File: src/rtl/core_run_monitor.sv
// core_run_monitor: run-control and halt/timeout monitor for the pipelined core.
// The monitor samples fetch and execute stage signals every clock while it runs.
// It counts active cycles and retired (non-NOP) instructions.
// The run ends, with sticky status, on either of these:
//   - HALT: a stuck fetch PC, or the self-loop halt instruction reaching EX.
//   - TIMEOUT: MAX_CYCLES active cycles have elapsed.
module core_run_monitor #(
  parameter int                    DATA_WIDTH  = 32,
  parameter int                    CNT_WIDTH   = 16,
  parameter int                    MAX_CYCLES  = 100,
  parameter int                    HALT_REPEAT = 4,
  parameter logic [DATA_WIDTH-1:0] HALT_INSTR  = 32'h1000FFFF,
  parameter logic [DATA_WIDTH-1:0] NOP_INSTR   = 32'h00000000
) (
  input  logic                  clk,
  input  logic                  rst,
  input  logic                  run_en,
  input  logic [DATA_WIDTH-1:0] pc_IF,
  input  logic [DATA_WIDTH-1:0] instr_ID,
  input  logic [DATA_WIDTH-1:0] instr_EX,
  output logic [1:0]            state,
  output logic [CNT_WIDTH-1:0]  cycle_count,
  output logic [CNT_WIDTH-1:0]  instr_count,
  output logic                  done,
  output logic                  halted,
  output logic                  timeout,
  output logic [DATA_WIDTH-1:0] last_pc
);

  // Repeat counter must be able to hold HALT_REPEAT itself (it saturates there)
  localparam int REP_W = (HALT_REPEAT < 1) ? 1 : $clog2(HALT_REPEAT + 1);

  localparam logic [REP_W-1:0]     REP_LIMIT = REP_W'(HALT_REPEAT);
  localparam logic [CNT_WIDTH-1:0] TO_LAST   = CNT_WIDTH'(MAX_CYCLES - 1);
  localparam logic [CNT_WIDTH-1:0] CNT_ONE   = CNT_WIDTH'(1);
  localparam logic [REP_W-1:0]     REP_ONE   = REP_W'(1);

  typedef enum logic [1:0] {
    ST_IDLE    = 2'b00,
    ST_RUN     = 2'b01,
    ST_HALT    = 2'b10,
    ST_TIMEOUT = 2'b11
  } state_t;

  state_t                 state_q;
  logic [DATA_WIDTH-1:0]  pc_prev;
  logic                   pc_prev_valid;
  logic [REP_W-1:0]       rep_cnt;

  logic [REP_W-1:0]       rep_next;
  logic [CNT_WIDTH-1:0]   cycle_next;
  logic [CNT_WIDTH-1:0]   instr_next;
  logic                   halt_hit;
  logic                   to_hit;

  // The decode-stage instruction is exported for trace only; fold it away here
  logic unused_trace;
  assign unused_trace = ^instr_ID;

  // Next-value and terminating-condition logic for one active RUN cycle
  always_comb begin
    rep_next   = '0;
    cycle_next = cycle_count;
    instr_next = instr_count;

    if (cycle_count != '1) begin
      cycle_next = cycle_count + CNT_ONE;
    end

    if ((instr_EX != NOP_INSTR) && (instr_count != '1)) begin
      instr_next = instr_count + CNT_ONE;
    end

    if (pc_prev_valid && (pc_IF == pc_prev)) begin
      rep_next = (rep_cnt == REP_LIMIT) ? rep_cnt : rep_cnt + REP_ONE;
    end

    halt_hit = (instr_EX == HALT_INSTR) || (rep_next == REP_LIMIT);
    to_hit   = (cycle_count == TO_LAST);
  end

  // Run-control FSM together with its counters, repeat tracking and captured PC
  always_ff @(posedge clk or posedge rst) begin
    if (rst) begin
      state_q       <= ST_IDLE;
      cycle_count   <= '0;
      instr_count   <= '0;
      rep_cnt       <= '0;
      pc_prev       <= '0;
      pc_prev_valid <= 1'b0;
      last_pc       <= '0;
    end else begin
      case (state_q)
        ST_IDLE: begin
          if (run_en) begin
            state_q <= ST_RUN;
          end
        end
        ST_RUN: begin
          if (run_en) begin
            cycle_count   <= cycle_next;
            instr_count   <= instr_next;
            rep_cnt       <= rep_next;
            pc_prev       <= pc_IF;
            pc_prev_valid <= 1'b1;
            if (halt_hit) begin
              state_q <= ST_HALT;
              last_pc <= pc_IF;
            end else if (to_hit) begin
              state_q <= ST_TIMEOUT;
              last_pc <= pc_IF;
            end
          end
        end
        default: begin
        end
      endcase
    end
  end

  assign state   = state_q;
  assign done    = (state_q == ST_HALT) || (state_q == ST_TIMEOUT);
  assign halted  = (state_q == ST_HALT);
  assign timeout = (state_q == ST_TIMEOUT);

endmodule

File: config.mk
export PLATFORM = asap7
export DESIGN_NAME = core_run_monitor
export DESIGN_NICKNAME = d
export VERILOG_FILES = /design/src/rtl/core_run_monitor.sv
export SDC_FILE = /design/constraint.sdc
export NUM_CORES = 1
export LEC_CHECK = 0
export ABC_AREA = 1
export ABC_CLOCK_PERIOD_IN_PS = 786
export BUFFER_PORTS_ARGS = -buffer_cell BUFx2_ASAP7_75t_R
export CAP_MARGIN = 10
export CORE_UTILIZATION = 60
export CORNER = TC
export CTS_BUF_LIST = BUFx16f_ASAP7_75t_R
export CTS_CLUSTER_DIAMETER = 40
export DETAILED_ROUTE_END_ITERATION = 8
export PLACE_DENSITY = 0.88
export SLEW_MARGIN = 10
export SYNTH_ARGS = -nofsm -noshare
export SYNTH_HDL_FRONTEND = slang
export SYNTH_SLANG_ARGS = --single-unit
File: constraint.sdc
# times in ps, capacitances in fF
create_clock -name clk -period 786 [get_ports clk]
set_clock_uncertainty 20 [all_clocks]
set_input_delay 78.6 -clock clk [delete_from_list [all_inputs] [get_ports clk]]
set_output_delay 78.6 -clock clk [all_outputs]
set_load 1 [all_outputs]
**After elaboration in Yosys (flattened, before gate mapping)**

Index checks and enable logic that the tools add are counted.

- Register bits: 102

- Equal/unequal tests: 13
- Add/subtract/negate cells: 3
- Muxes and demuxes: 9
- Reduce and logical (&&, ||, !) cells: 13

Operators with widths:

| kind | number |
|---|---|
| $mux 32 | 2 |
| $add 16x1->16 const B | 2 |
| $eq 32x29->1 const B | 1 |
| $eq 32x32->1 | 1 |
| $ne 16x16->1 const B | 2 |
| $reduce_bool 32->1 | 1 |
| $eq 16x7->1 const B | 1 |
| $reduce_and 3->1 | 3 |
| $mux 2 | 4 |
| $eq 3x3->1 const B | 2 |
| $mux 3 | 2 |
| $eq 2x2->1 const B | 2 |
| $ne 2x2->1 const B | 2 |
| $pmux 2 s2 | 1 |
| $reduce_and 4->1 | 1 |
| $reduce_bool 2->1 | 2 |
| $add 3x1->3 const B | 1 |
| $ne 3x3->1 const B | 1 |
| $eq 2x1->1 const B | 1 |
| $logic_and 1x1->1 | 2 |
| $logic_not 2->1 | 1 |
| $logic_or 1x1->1 | 2 |
| $reduce_and 2->1 | 1 |

**Depth between registers and ports, before layout**

Gate-level depths: netlist of run 1.

- Word-level depth: 8
- Depth in mapped cells: 14

**Least setup slack after synthesis of run 1**

Ideal clock, no wire load.

- Path kind: input -> register
- Start point: in pc_IF[10]
- End point: reg last_pc[12]
- Stages on the path: 13
- Path buffers: 2
- Path slack: 408.8 ps
- Arrival time: 334.5 ps
- Library setup time: 22.7 ps
- Path through: BUFx3 > NOR2x1 > NOR2x1 > NAND2x1 > NOR2x1 > NAND2x1 > NOR2x1 > NAND3x1 > OAI21x1 > OAI21x1 > BUFx6f > NOR3x1 > NOR2x2

- Word-level cells in the longest chain between the ends: 7
- Elaborated cells between the ends (all ways): 8

RTL lines:

| what | line | RTL |
|---|---|---|
| start: declaration | 18 | `input logic [DATA_WIDTH-1:0] pc_IF,` |
| $eq 32x32->1 * | 74 | `if (pc_prev_valid && (pc_IF == pc_prev)) begin` |
| $logic_and 1x1->1 * | 74 |  |
| $mux 3 * | 74 |  |
| $eq 3x3->1 * | 78 | `halt_hit = (instr_EX == HALT_INSTR) \|\| (rep_next == REP_LIMIT);` |
| $logic_or 1x1->1 * | 78 |  |
| $reduce_bool 2->1 (no line) | -- |  |
| $reduce_and 3->1 (no line) | -- |  |
| end signal: assignment | 108 | `last_pc <= pc_IF;` |
| end signal: assignment | 111 | `last_pc <= pc_IF;` |
| end: declaration | 27 | `output logic [DATA_WIDTH-1:0] last_pc` |

Mark *: on every way between the ends. The rest lies on a longest branch, timed or not.
A chain may end at the register's enable or synchronous reset.

**Final worst setup path of run 1**

- Start point: reg state_q[0], in the netlist state[0]
- End point: reg last_pc[6]

- Word-level cells in the longest chain between the ends: 2

RTL lines:

| what | line | RTL |
|---|---|---|
| start: declaration | 45 | `state_t state_q;` |
| start signal: assignment | 85 | `state_q <= ST_IDLE;` |
| start signal: assignment | 96 | `state_q <= ST_RUN;` |
| start signal: assignment | 107 | `state_q <= ST_HALT;` |
| $eq 2x1->1 | 93 | `case (state_q)` |
| $reduce_and 3->1 (no line) | -- |  |

No other way between the ends.

==> results of run 1 <==
final timing paths:
| check | startpoint | end | slack, ps | cells past startpoint |
|---|---|---|---|---|
| max | state[0] | last_pc[6] | 285 | 7 |
| min | rst | instr_count[13] | 26 | 2 |
| max reg2reg | state[0] | last_pc[6] | 285 | 7 |
| min reg2reg | pc_prev_valid | pc_prev_valid | 38 | 1 |
| max in group asynchronous | rst | pc_prev[13] | 558 | 3 |
| min in group clk | pc_IF[5] | last_pc[5] | 31 | 3 |
cell usage after synthesis (all sizes together):
| cell type | number |
|---|---|
| AND4 | 9 |
| DFFASRHQN | 102 |
| AND5 | 2 |
| OR2 | 3 |
| AO21 | 38 |
| AOI21 | 31 |
| AND2 | 12 |
| OA21 | 10 |
| OR3 | 3 |
| NOR3 | 20 |
| AOI22 | 4 |
| NOR2 | 132 |
| TIEHI | 1 |
| AND3 | 22 |
| BUF | 33 |
| XOR2 | 20 |
| OAI22 | 7 |
| XNOR2 | 2 |
| OAI21 | 40 |
| AO22 | 4 |
| INV | 105 |
| NAND2 | 82 |
| NAND3 | 25 |
| OR4 | 4 |
metal layers:
layer,global-route usage,vias to the layer above,share of wire
M7,0,-,0
M6,0,0,0
M5,0.0346,0,0.038
M4,0.0434,60,0.13
M3,0.211,436,0.48
M2,0.247,3618,0.35
M1,-,2584,-
final cells by class:
| cell class | instances | area [um2] |
|---|---|---|
| Tap cell | 92 | 2.68 |
| Fill cell | 798 | 42.5 |
| Tie cell | 102 | 4.46 |
| Sequential cell | 102 | 38.7 |
| Clock inverter | 7 | 0.525 |
| Clock buffer | 9 | 2.89 |
| Multi-Input combinational cell | 470 | 50.7 |
| Timing Repair Buffer | 140 | 10.3 |
| Inverter | 105 | 4.81 |
sequential cells by signal, indices dropped and copies added, names as in the netlist:
name	cells
pc_prev	32
last_pc	32
cycle_count	16
pc_prev_valid	1
state	2
rep_cnt	3
instr_count	16
power groups by stage:
| stage | clock [uW] | combinational, uW | sequential (uW) |
|---|---|---|---|
| finish | 144 | 116 | 149 |
| floorplan | 0 | 88.9 | 149 |
| global placement | 0 | 114 | 151 |
| CTS | 145 | 116 | 149 |
| global route | 150 | 123 | 150 |
| detailed placement | 0 | 116 | 151 |
placed cells by master, fill, tap and decap left out, types with 2 or more instances in the layout:
master / count
AND2x2: 11
AND3x1: 18
AND3x4: 3
AND4x1: 9
AND5x1: 2
AO21x1: 38
AO22x1: 4
AOI21x1: 31
AOI22x1: 4
BUFx16f: 9
BUFx2: 135
BUFx3: 4
DFFASRHQNx1: 102
INVx1: 95
INVx2: 11
INVx3: 2
INVx4: 2
NAND2x1: 77
NAND2x2: 5
NAND3x1: 25
NOR2x1: 120
NOR2x2: 12
NOR3x1: 20
OA21x2: 10
OAI21x1: 40
OAI22x1: 7
OR2x2: 3
OR3x1: 3
OR4x1: 4
TIEHIx1: 102
XNOR2x2: 2
XOR2x2: 20
cells by family after synthesis:
family | count (synthesis) | share of synthesized area
flops | 102 | 0.398
simple gates | 314 | 0.333
compound gates | 134 | 0.152
buf+inv | 138 | 0.0807
xor+xnor | 22 | 0.0363
other cells | 1 | 0.000450
worst max-delay path: cells and delay by family (launching register included):
family	cells	cell delay (ps)
AND/OR/NAND/NOR	3	127
buffers and inverters	2	99
AO/OA/AOI/OAI	2	132
flip-flops	1	70
stage by stage:
stage	setup WS, ps	utilization	power [uW]	cell area (um2)
3_5_place_dp	262	0.707	267	112
6_report	285	0.730	409	115
3_3_place_gp	264	0.707	265	112
2_1_floorplan	409	-	238	102
5_1_grt	268	0.730	423	115
4_1_cts	288	0.729	411	115
==> flow_metrics.tcl, run 1 <==
set metrics [dict create \
    status "complete, no violations" \
    rows 46 \
    start_kind "flop" \
    fin_crit_sh 0.637 \
    power_frac_comb 0.283 \
    synth_area_leader_cell "DFFASRHQNx1" \
    dpl.hpwl_um 1410 \
    fin_nets 1029 \
    area_growth_syn_to_layout_pct 18.3 \
    postCtsSetupRepairBufs 0 \
    io_buffers 135 \
    grt_pass1_vias 6376 \
    period_needed_ps 501 \
    crit_arrival_ps 509 \
    htree_num_levels 3 \
    core_area_um2 158 \
    drive_above_1_share 0.250 \
    root_buffer "BUFx16f" \
    cts_tree "built" \
    grt_pass1_wl_um 3010 \
    vdd_drop_max_mv 1.58 \
    syn-cell-area_um2 97.2 \
    slowest_delay_ps 94 \
    crit_type "reg -> reg" \
    holdCritPathClass "in -> async" \
    crit_chain "INVx3 > AND3x4 > OAI21x1 > OAI21x1 > BUFx3 > NOR3x1 > NOR2x2" \
    setup_viol_count_final 0 \
    die-area_um2 217 \
    rsz0062_at_grt "false" \
    first_pass_iters 2 \
    p_per_area_nw_per_um2 3550 \
    timing.hold.ws_ps 25.9 \
    p_switching_uw 143 \
    swShare 0.351 \
    path_max_fanout 66 \
    wl_per_cell_um 1.80 \
    wirelength_um 1840 \
    fmax_mhz 2000 \
    grt_max_degree 78 \
    max_slew_margin 0.221 \
    synth_top_area_frac 0.398 \
    max_cap_viol_count 0 \
    synth.distinct_cells 34 \
    clock_power_share 0.352 \
    die_w_um 14.7 \
    timing.final.hold_violations 0 \
    gp_congestion 0.573 \
    cpMostUsedCell "OAI21x1" \
    yosysWarnings 1 \
    grtUsageTotal 0.109 \
    ys_seq_area_frac 0.398 \
    end_kind "flop" \
    p_leak_uw 0.0834 \
    antenna_cells 0 \
    seq_power_share 0.365 \
    instances_no_fill 1027 \
    clk_latency_ps 50 \
    slew_violations 0 \
    crit_required_ps 794 \
    cts.path.max_buffers 2 \
    synth_area_leaders "DFFASRHQNx1, NOR2x1, NAND2x1" \
    drtIter0Drc 148 \
    ys_ff_latch 102 \
    ant_nets 0 \
    synth_cells 711 \
    path_clk_slew_ps 14 \
    worst_path_max_delay_cell "OAI21x1" \
    vias_per_cell 6.52 \
    fin_tns_setup_ps 0 \
    ctsResizeCount 0 \
    wl_m4_um 248 \
    syn_avg_cell_area_um2 0.137 \
    numClockSinks 102 \
    grt-ovfl-total 0 \
    numCtsBuffers 9 \
    vias 6698 \
    cellInternalPower_uw 265 \
    ios 168 \
    tightest_slew_ps 249 \
    wl_m3_um 883 \
    drc 0 \
    dp_cells 1010 \
    die_y_um 14.7 \
    ctsHoldBuffers 0 \
    routedLengthm2_um 641 \
    start_util 0.617 \
]
No activity file was read; power rests on OpenSTA's default activity.
==> inputs of run 2 (changes only) <==
--- a/config.mk
+++ b/config.mk
@@ -6,15 +6,15 @@
 export NUM_CORES = 1
 export LEC_CHECK = 0
 export ABC_AREA = 1
-export ABC_CLOCK_PERIOD_IN_PS = 786
+export ABC_CLOCK_PERIOD_IN_PS = 420
 export BUFFER_PORTS_ARGS = -buffer_cell BUFx2_ASAP7_75t_R
 export CAP_MARGIN = 10
-export CORE_UTILIZATION = 60
+export CORE_UTILIZATION = 51
 export CORNER = TC
 export CTS_BUF_LIST = BUFx16f_ASAP7_75t_R
 export CTS_CLUSTER_DIAMETER = 40
 export DETAILED_ROUTE_END_ITERATION = 8
-export PLACE_DENSITY = 0.88
+export PLACE_DENSITY = 0.8
 export SLEW_MARGIN = 10
 export SYNTH_ARGS = -nofsm -noshare
 export SYNTH_HDL_FRONTEND = slang
==> constraint.sdc (replaced) <==
# times in ps, capacitances in fF
create_clock -name clk -period 420 [get_ports clk]
set_clock_uncertainty 20 [all_clocks]
set_input_delay 42 -clock clk [delete_from_list [all_inputs] [get_ports clk]]
set_output_delay 42 -clock clk [all_outputs]
set_load 1 [all_outputs]
==> run 2 against run 1 <==
Net effect: clock power increased by 91%; power increased by 89%; non-clock buffer count increased by 19; critical path depth increased by 6; design area increased by 1.7%; critical path type unchanged; core utilization decreased by 10 points; largest cell class unchanged.
==> flow_metrics.tcl, run 2 (synthesis results as in run 1) <==
set metrics [dict create \
    wl_per_cell_um 1.80 \
    die_w_um 15.8 \
    max_cap_viol_count 0 \
    placed_cell_area_um2 113 \
    max_slew_margin 0.403 \
    ios 168 \
    root_buffer "BUFx16f" \
    setup_viol_count_final 0 \
    ant_nets 0 \
    slew_violations 0 \
    htree_num_levels 3 \
    crit_required_ps 429 \
    clk_latency_ps 50 \
    vias_per_cell 6.34 \
    vdd_drop_max_mv 2.65 \
    rows 50 \
    p_leak_uw 0.0859 \
    period_needed_ps 381 \
    holdCritPathClass "in -> reg" \
    start_util 0.523 \
    die_y_um 15.8 \
    drtIter0Drc 185 \
    drc 0 \
    die-area_um2 250 \
    fmax_mhz 2630 \
    fin_tns_setup_ps 0 \
    timing.final.hold_violations 0 \
    postLayoutCellArea_um2 117 \
    grt-ovfl-total 0 \
    gp_congestion 0.562 \
    io_buffers 135 \
    antenna_cells 0 \
    status "complete, no violations" \
    core_area_um2 186 \
    grt_pass1_wl_um 3060 \
    drive_above_1_share 0.266 \
    grtUsageTotal 0.0952 \
    fin_nets 1048 \
    postCtsSetupRepairBufs 0 \
    final_cell_mix "BUFx2, NOR2x1, DFFASRHQNx1, TIEHIx1, INVx1" \
    grt_pass1_vias 6346 \
    start_kind "flop" \
    vias 6680 \
    p_per_area_nw_per_um2 6600 \
    numCtsBuffers 9 \
    crit_type "reg -> reg" \
    final_common_cell "BUFx2" \
    fin_crit_sh 0.907 \
    crit_arrival_ps 389 \
    cts.path.max_buffers 2 \
    area_growth_syn_to_layout_pct 20.3 \
    rsz0062_at_grt "false" \
    first_pass_iters 4 \
    wirelength_um 1890 \
    grt_max_degree 67 \
    numClockSinks 102 \
    path_clk_slew_ps 13 \
    fillers 1020 \
    path_max_fanout 20 \
    dpl.hpwl_um 1440 \
    tightest_slew_ps 191 \
    end_kind "flop" \
    reg_top3 "last_pc (32), pc_prev (32)" \
    cts_tree "built" \
]
## run 2: worst paths after layout
check	startpoint	end	slack, ps	cells past startpoint
worst max-delay path	pc_prev[24]	last_pc[13]	39	13
max in group asynchronous	rst	last_pc[3]	251	4
worst max register to register	pc_prev[24]	last_pc[13]	39	13
worst min-delay path	pc_IF[16]	last_pc[16]	1	3
min in group asynchronous	rst	instr_count[9]	14	3
worst min register to register	pc_prev_valid	pc_prev_valid	37	1
## run 2: layer usage
layer,track usage,up-vias,wire (um)
M1,-,2622,-
M2,0.220,3633,712
M3,0.184,368,891
M4,0.0383,57,226
M5,0.0266,0,62
M6,0,0,0
M7,0,-,0
## run 2: timing repair
action | CTS | global route
hold buffers | 12 | 0
hold endpoints to repair | 28 | 0
gates resized for setup | 0 | 0
## run 2: layout make-up
type,instances,area (um2),area share
tie cells,102,4.46,0.0381
clock buffers,9,2.89,0.0247
repair buffers,159,12.0,0.103
clock inverters,7,0.598,0.00511
multi-input cells,470,50.7,0.433
inverters,105,4.81,0.0411
flip-flops and latches,102,38.7,0.330
well taps,100,2.92,0.0249
## run 2: where the power goes
| part | total, uW | switching [uW] | internal (uW) | leakage (uW) |
|---|---|---|---|---|
| Clock | 275 | 119 | 155 | 0.00529 |
| Combinational | 219 | 118 | 101 | 0.0644 |
| Sequential | 279 | 35.4 | 243 | 0.0163 |
| Total | 773 | 272 | 500 | 0.0859 |
## run 2: critical path, cell delays in order (launching register included)
cell	delay (ps)
DFFASRHQNx1	77
NAND2x1	22
INVx1	15
NOR2x1	12
NAND2x1	16
NOR2x1	14
NAND2x1	13
NOR2x1	14
NAND3x1	26
OAI21x1	20
OAI21x1	21
BUFx6f	36
NOR3x1	28
NOR2x2	14
## run 2: per-stage QoR
step	utilization	power, uW	cells	worst slack (ps)	hold slack [ps]
after detailed placement	0.606	501	1026	44.4	37.7
after CTS	0.630	778	1054	40.5	0.0763
after floorplan	-	446	812	49.1	23.4
after global placement	0.606	497	1026	47.1	37.6
after global routing	0.630	800	1054	25.4	0.934
final	0.630	773	1054	39.2	1.37
==> inputs of run 3 (changes only) <==
--- a/config.mk
+++ b/config.mk
@@ -9,6 +9,7 @@
 export ABC_CLOCK_PERIOD_IN_PS = 420
 export BUFFER_PORTS_ARGS = -buffer_cell BUFx2_ASAP7_75t_R
 export CAP_MARGIN = 10
+export CORE_ASPECT_RATIO = 0.7
 export CORE_UTILIZATION = 51
 export CORNER = TC
 export CTS_BUF_LIST = BUFx16f_ASAP7_75t_R
==> run 3 against run 2 <==
Net effect: core utilization decreased by 0.30 points; wire length up 0.32%; critical endpoint is now last_pc[6]; die area is 0.36% higher; via count rose by 1.5%; clock power hardly changed; worst setup slack worse by 16 ps; flip-flop and latch count is the same; first-iteration DRC count decreased by 57%.
==> flow_metrics.tcl, run 3 (synthesis results as in run 1) <==
set metrics [dict create \
    wl_m4_um 249 \
    wirelength_um 1900 \
    end_kind "flop" \
    die_w_um 18.5 \
    routedLengthm2_um 714 \
    instances_no_fill 1039 \
    grt_max_degree 60 \
    p_leak_uw 0.0863 \
    status "complete, no violations" \
    fin_tns_setup_ps 0 \
    die-area_um2 251 \
    vdd_drop_max_mv 4.25 \
    postCtsSetupRepairBufs 0 \
    crit_required_ps 428 \
    setup_ws_ps 23.4 \
    max_slew_margin 0.300 \
    top_layer "M5" \
    final_common_cell "BUFx2" \
    fillers 996 \
    start_kind "flop" \
    holdCritPathClass "in -> reg" \
    die_y_um 13.6 \
    area_growth_syn_to_layout_pct 20.3 \
    first_pass_iters 3 \
    pre_cts_slack_ps 34.3 \
    ant_nets 0 \
    grtUsageTotal 0.0933 \
    core_area_um2 187 \
    vias_per_cell 6.52 \
    max_cap_viol_count 0 \
    grt_pass1_vias 6285 \
    path_max_fanout 27 \
    wl_per_cell_um 1.83 \
    crit_type "reg -> reg" \
    dp_cells 1009 \
    crit_arrival_ps 405 \
    antenna_cells 0 \
    grt_pass1_wl_um 3010 \
    htree_num_levels 3 \
    fmax_mhz 2520 \
    cts_tree "built" \
    rsz0062_at_grt "false" \
    period_needed_ps 397 \
    drive_above_1_share 0.266 \
    start_util 0.521 \
    grt-ovfl-total 0 \
    ios 168 \
    fin_nets 1049 \
    wl_m3_um 873 \
    p_per_area_nw_per_um2 6620 \
    path_clk_slew_ps 15 \
    r2r_slack_ps 23 \
    io_buffers 135 \
    clk_latency_ps 50 \
    cts.path.max_buffers 2 \
    gp_congestion 0.584 \
    slew_violations 0 \
    setup_viol_count_final 0 \
    drtIter0Drc 79 \
    root_buffer "BUFx16f" \
    numCtsBuffers 9 \
    tightest_slew_ps 224 \
    fin_crit_sh 0.944 \
    reg_top3 "last_pc (32), pc_prev (32)" \
    dpl.hpwl_um 1450 \
    timing.final.hold_violations 0 \
    rows 42 \
    vias 6779 \
    drc 0 \
    numClockSinks 102 \
    final_cell_mix "BUFx2, NOR2x1, DFFASRHQNx1, TIEHIx1, INVx1" \
]
[run 3: changes by cell type in the layout (fill, tap and decap cells not counted), sizes merged]
cell     change
BUF          +1
CKINVDC      +1
INV          -1
[run 3: worst paths after layout]
path                                   endpoint     startpoint  cells past startpoint
worst max-delay path                 last_pc[6]    pc_prev[24]                     13
worst min-delay path                last_pc[15]      pc_IF[15]                      3
worst max register to register       last_pc[6]    pc_prev[24]                     13
worst min register to register    pc_prev_valid  pc_prev_valid                      1
max in group asynchronous           last_pc[13]            rst                      4
min in group asynchronous       instr_count[13]            rst                      3
[run 3: layout make-up]
class | instances | area (um2) | share of cell area
multi-input combinational | 470 | 50.7 | 0.433
tap | 84 | 2.45 | 0.0209
timing repair buffer | 160 | 12.2 | 0.105
clock buffer | 9 | 2.89 | 0.0247
sequential | 102 | 38.7 | 0.330
inverter | 105 | 4.81 | 0.0411
tie | 102 | 4.46 | 0.0381
clock inverter | 7 | 0.816 | 0.00698
[run 3: critical path: stages, from the launching register on]
cell and delay (ps):
DFFASRHQNx1 76, NAND2x1 21, INVx1 15, NOR2x1 12, NAND2x1 16, NOR2x1 14, NAND2x1 15, NOR2x1 16
NAND3x1 26, OAI21x1 20, OAI21x1 21, BUFx6f 34, NOR3x1 33, NOR2x2 13
[run 3: routing by layer]
layer	vias to the layer above	track usage
M1	2624	-
M2	3679	0.222
M3	412	0.171
M4	64	0.0435
M5	0	0.0241
M6	0	0
M7	-	0
[run 3: stage by stage]
step	hold WS [ps]	util	total power [uW]	cell area, um2
after global placement	37.8	0.601	498	112
after floorplan	23.4	-	446	102
after CTS	0.0372	0.625	775	117
final	1.84	0.627	774	117
after detailed placement	38.4	0.601	501	112
after global routing	0.559	0.627	798	117
[run 3: where the power goes]
group          switching [uW]  internal [uW]  total, uW
registers                35.4            243        279
logic                     118            102        220
clock network             120            155        276
[run 3: timing repair]
action	4_1_cts	5_1_grt
hold buffers	9	5
gates resized for setup	0	0
endpoints found under the setup margin	0	0
endpoints found under the hold margin	12	9
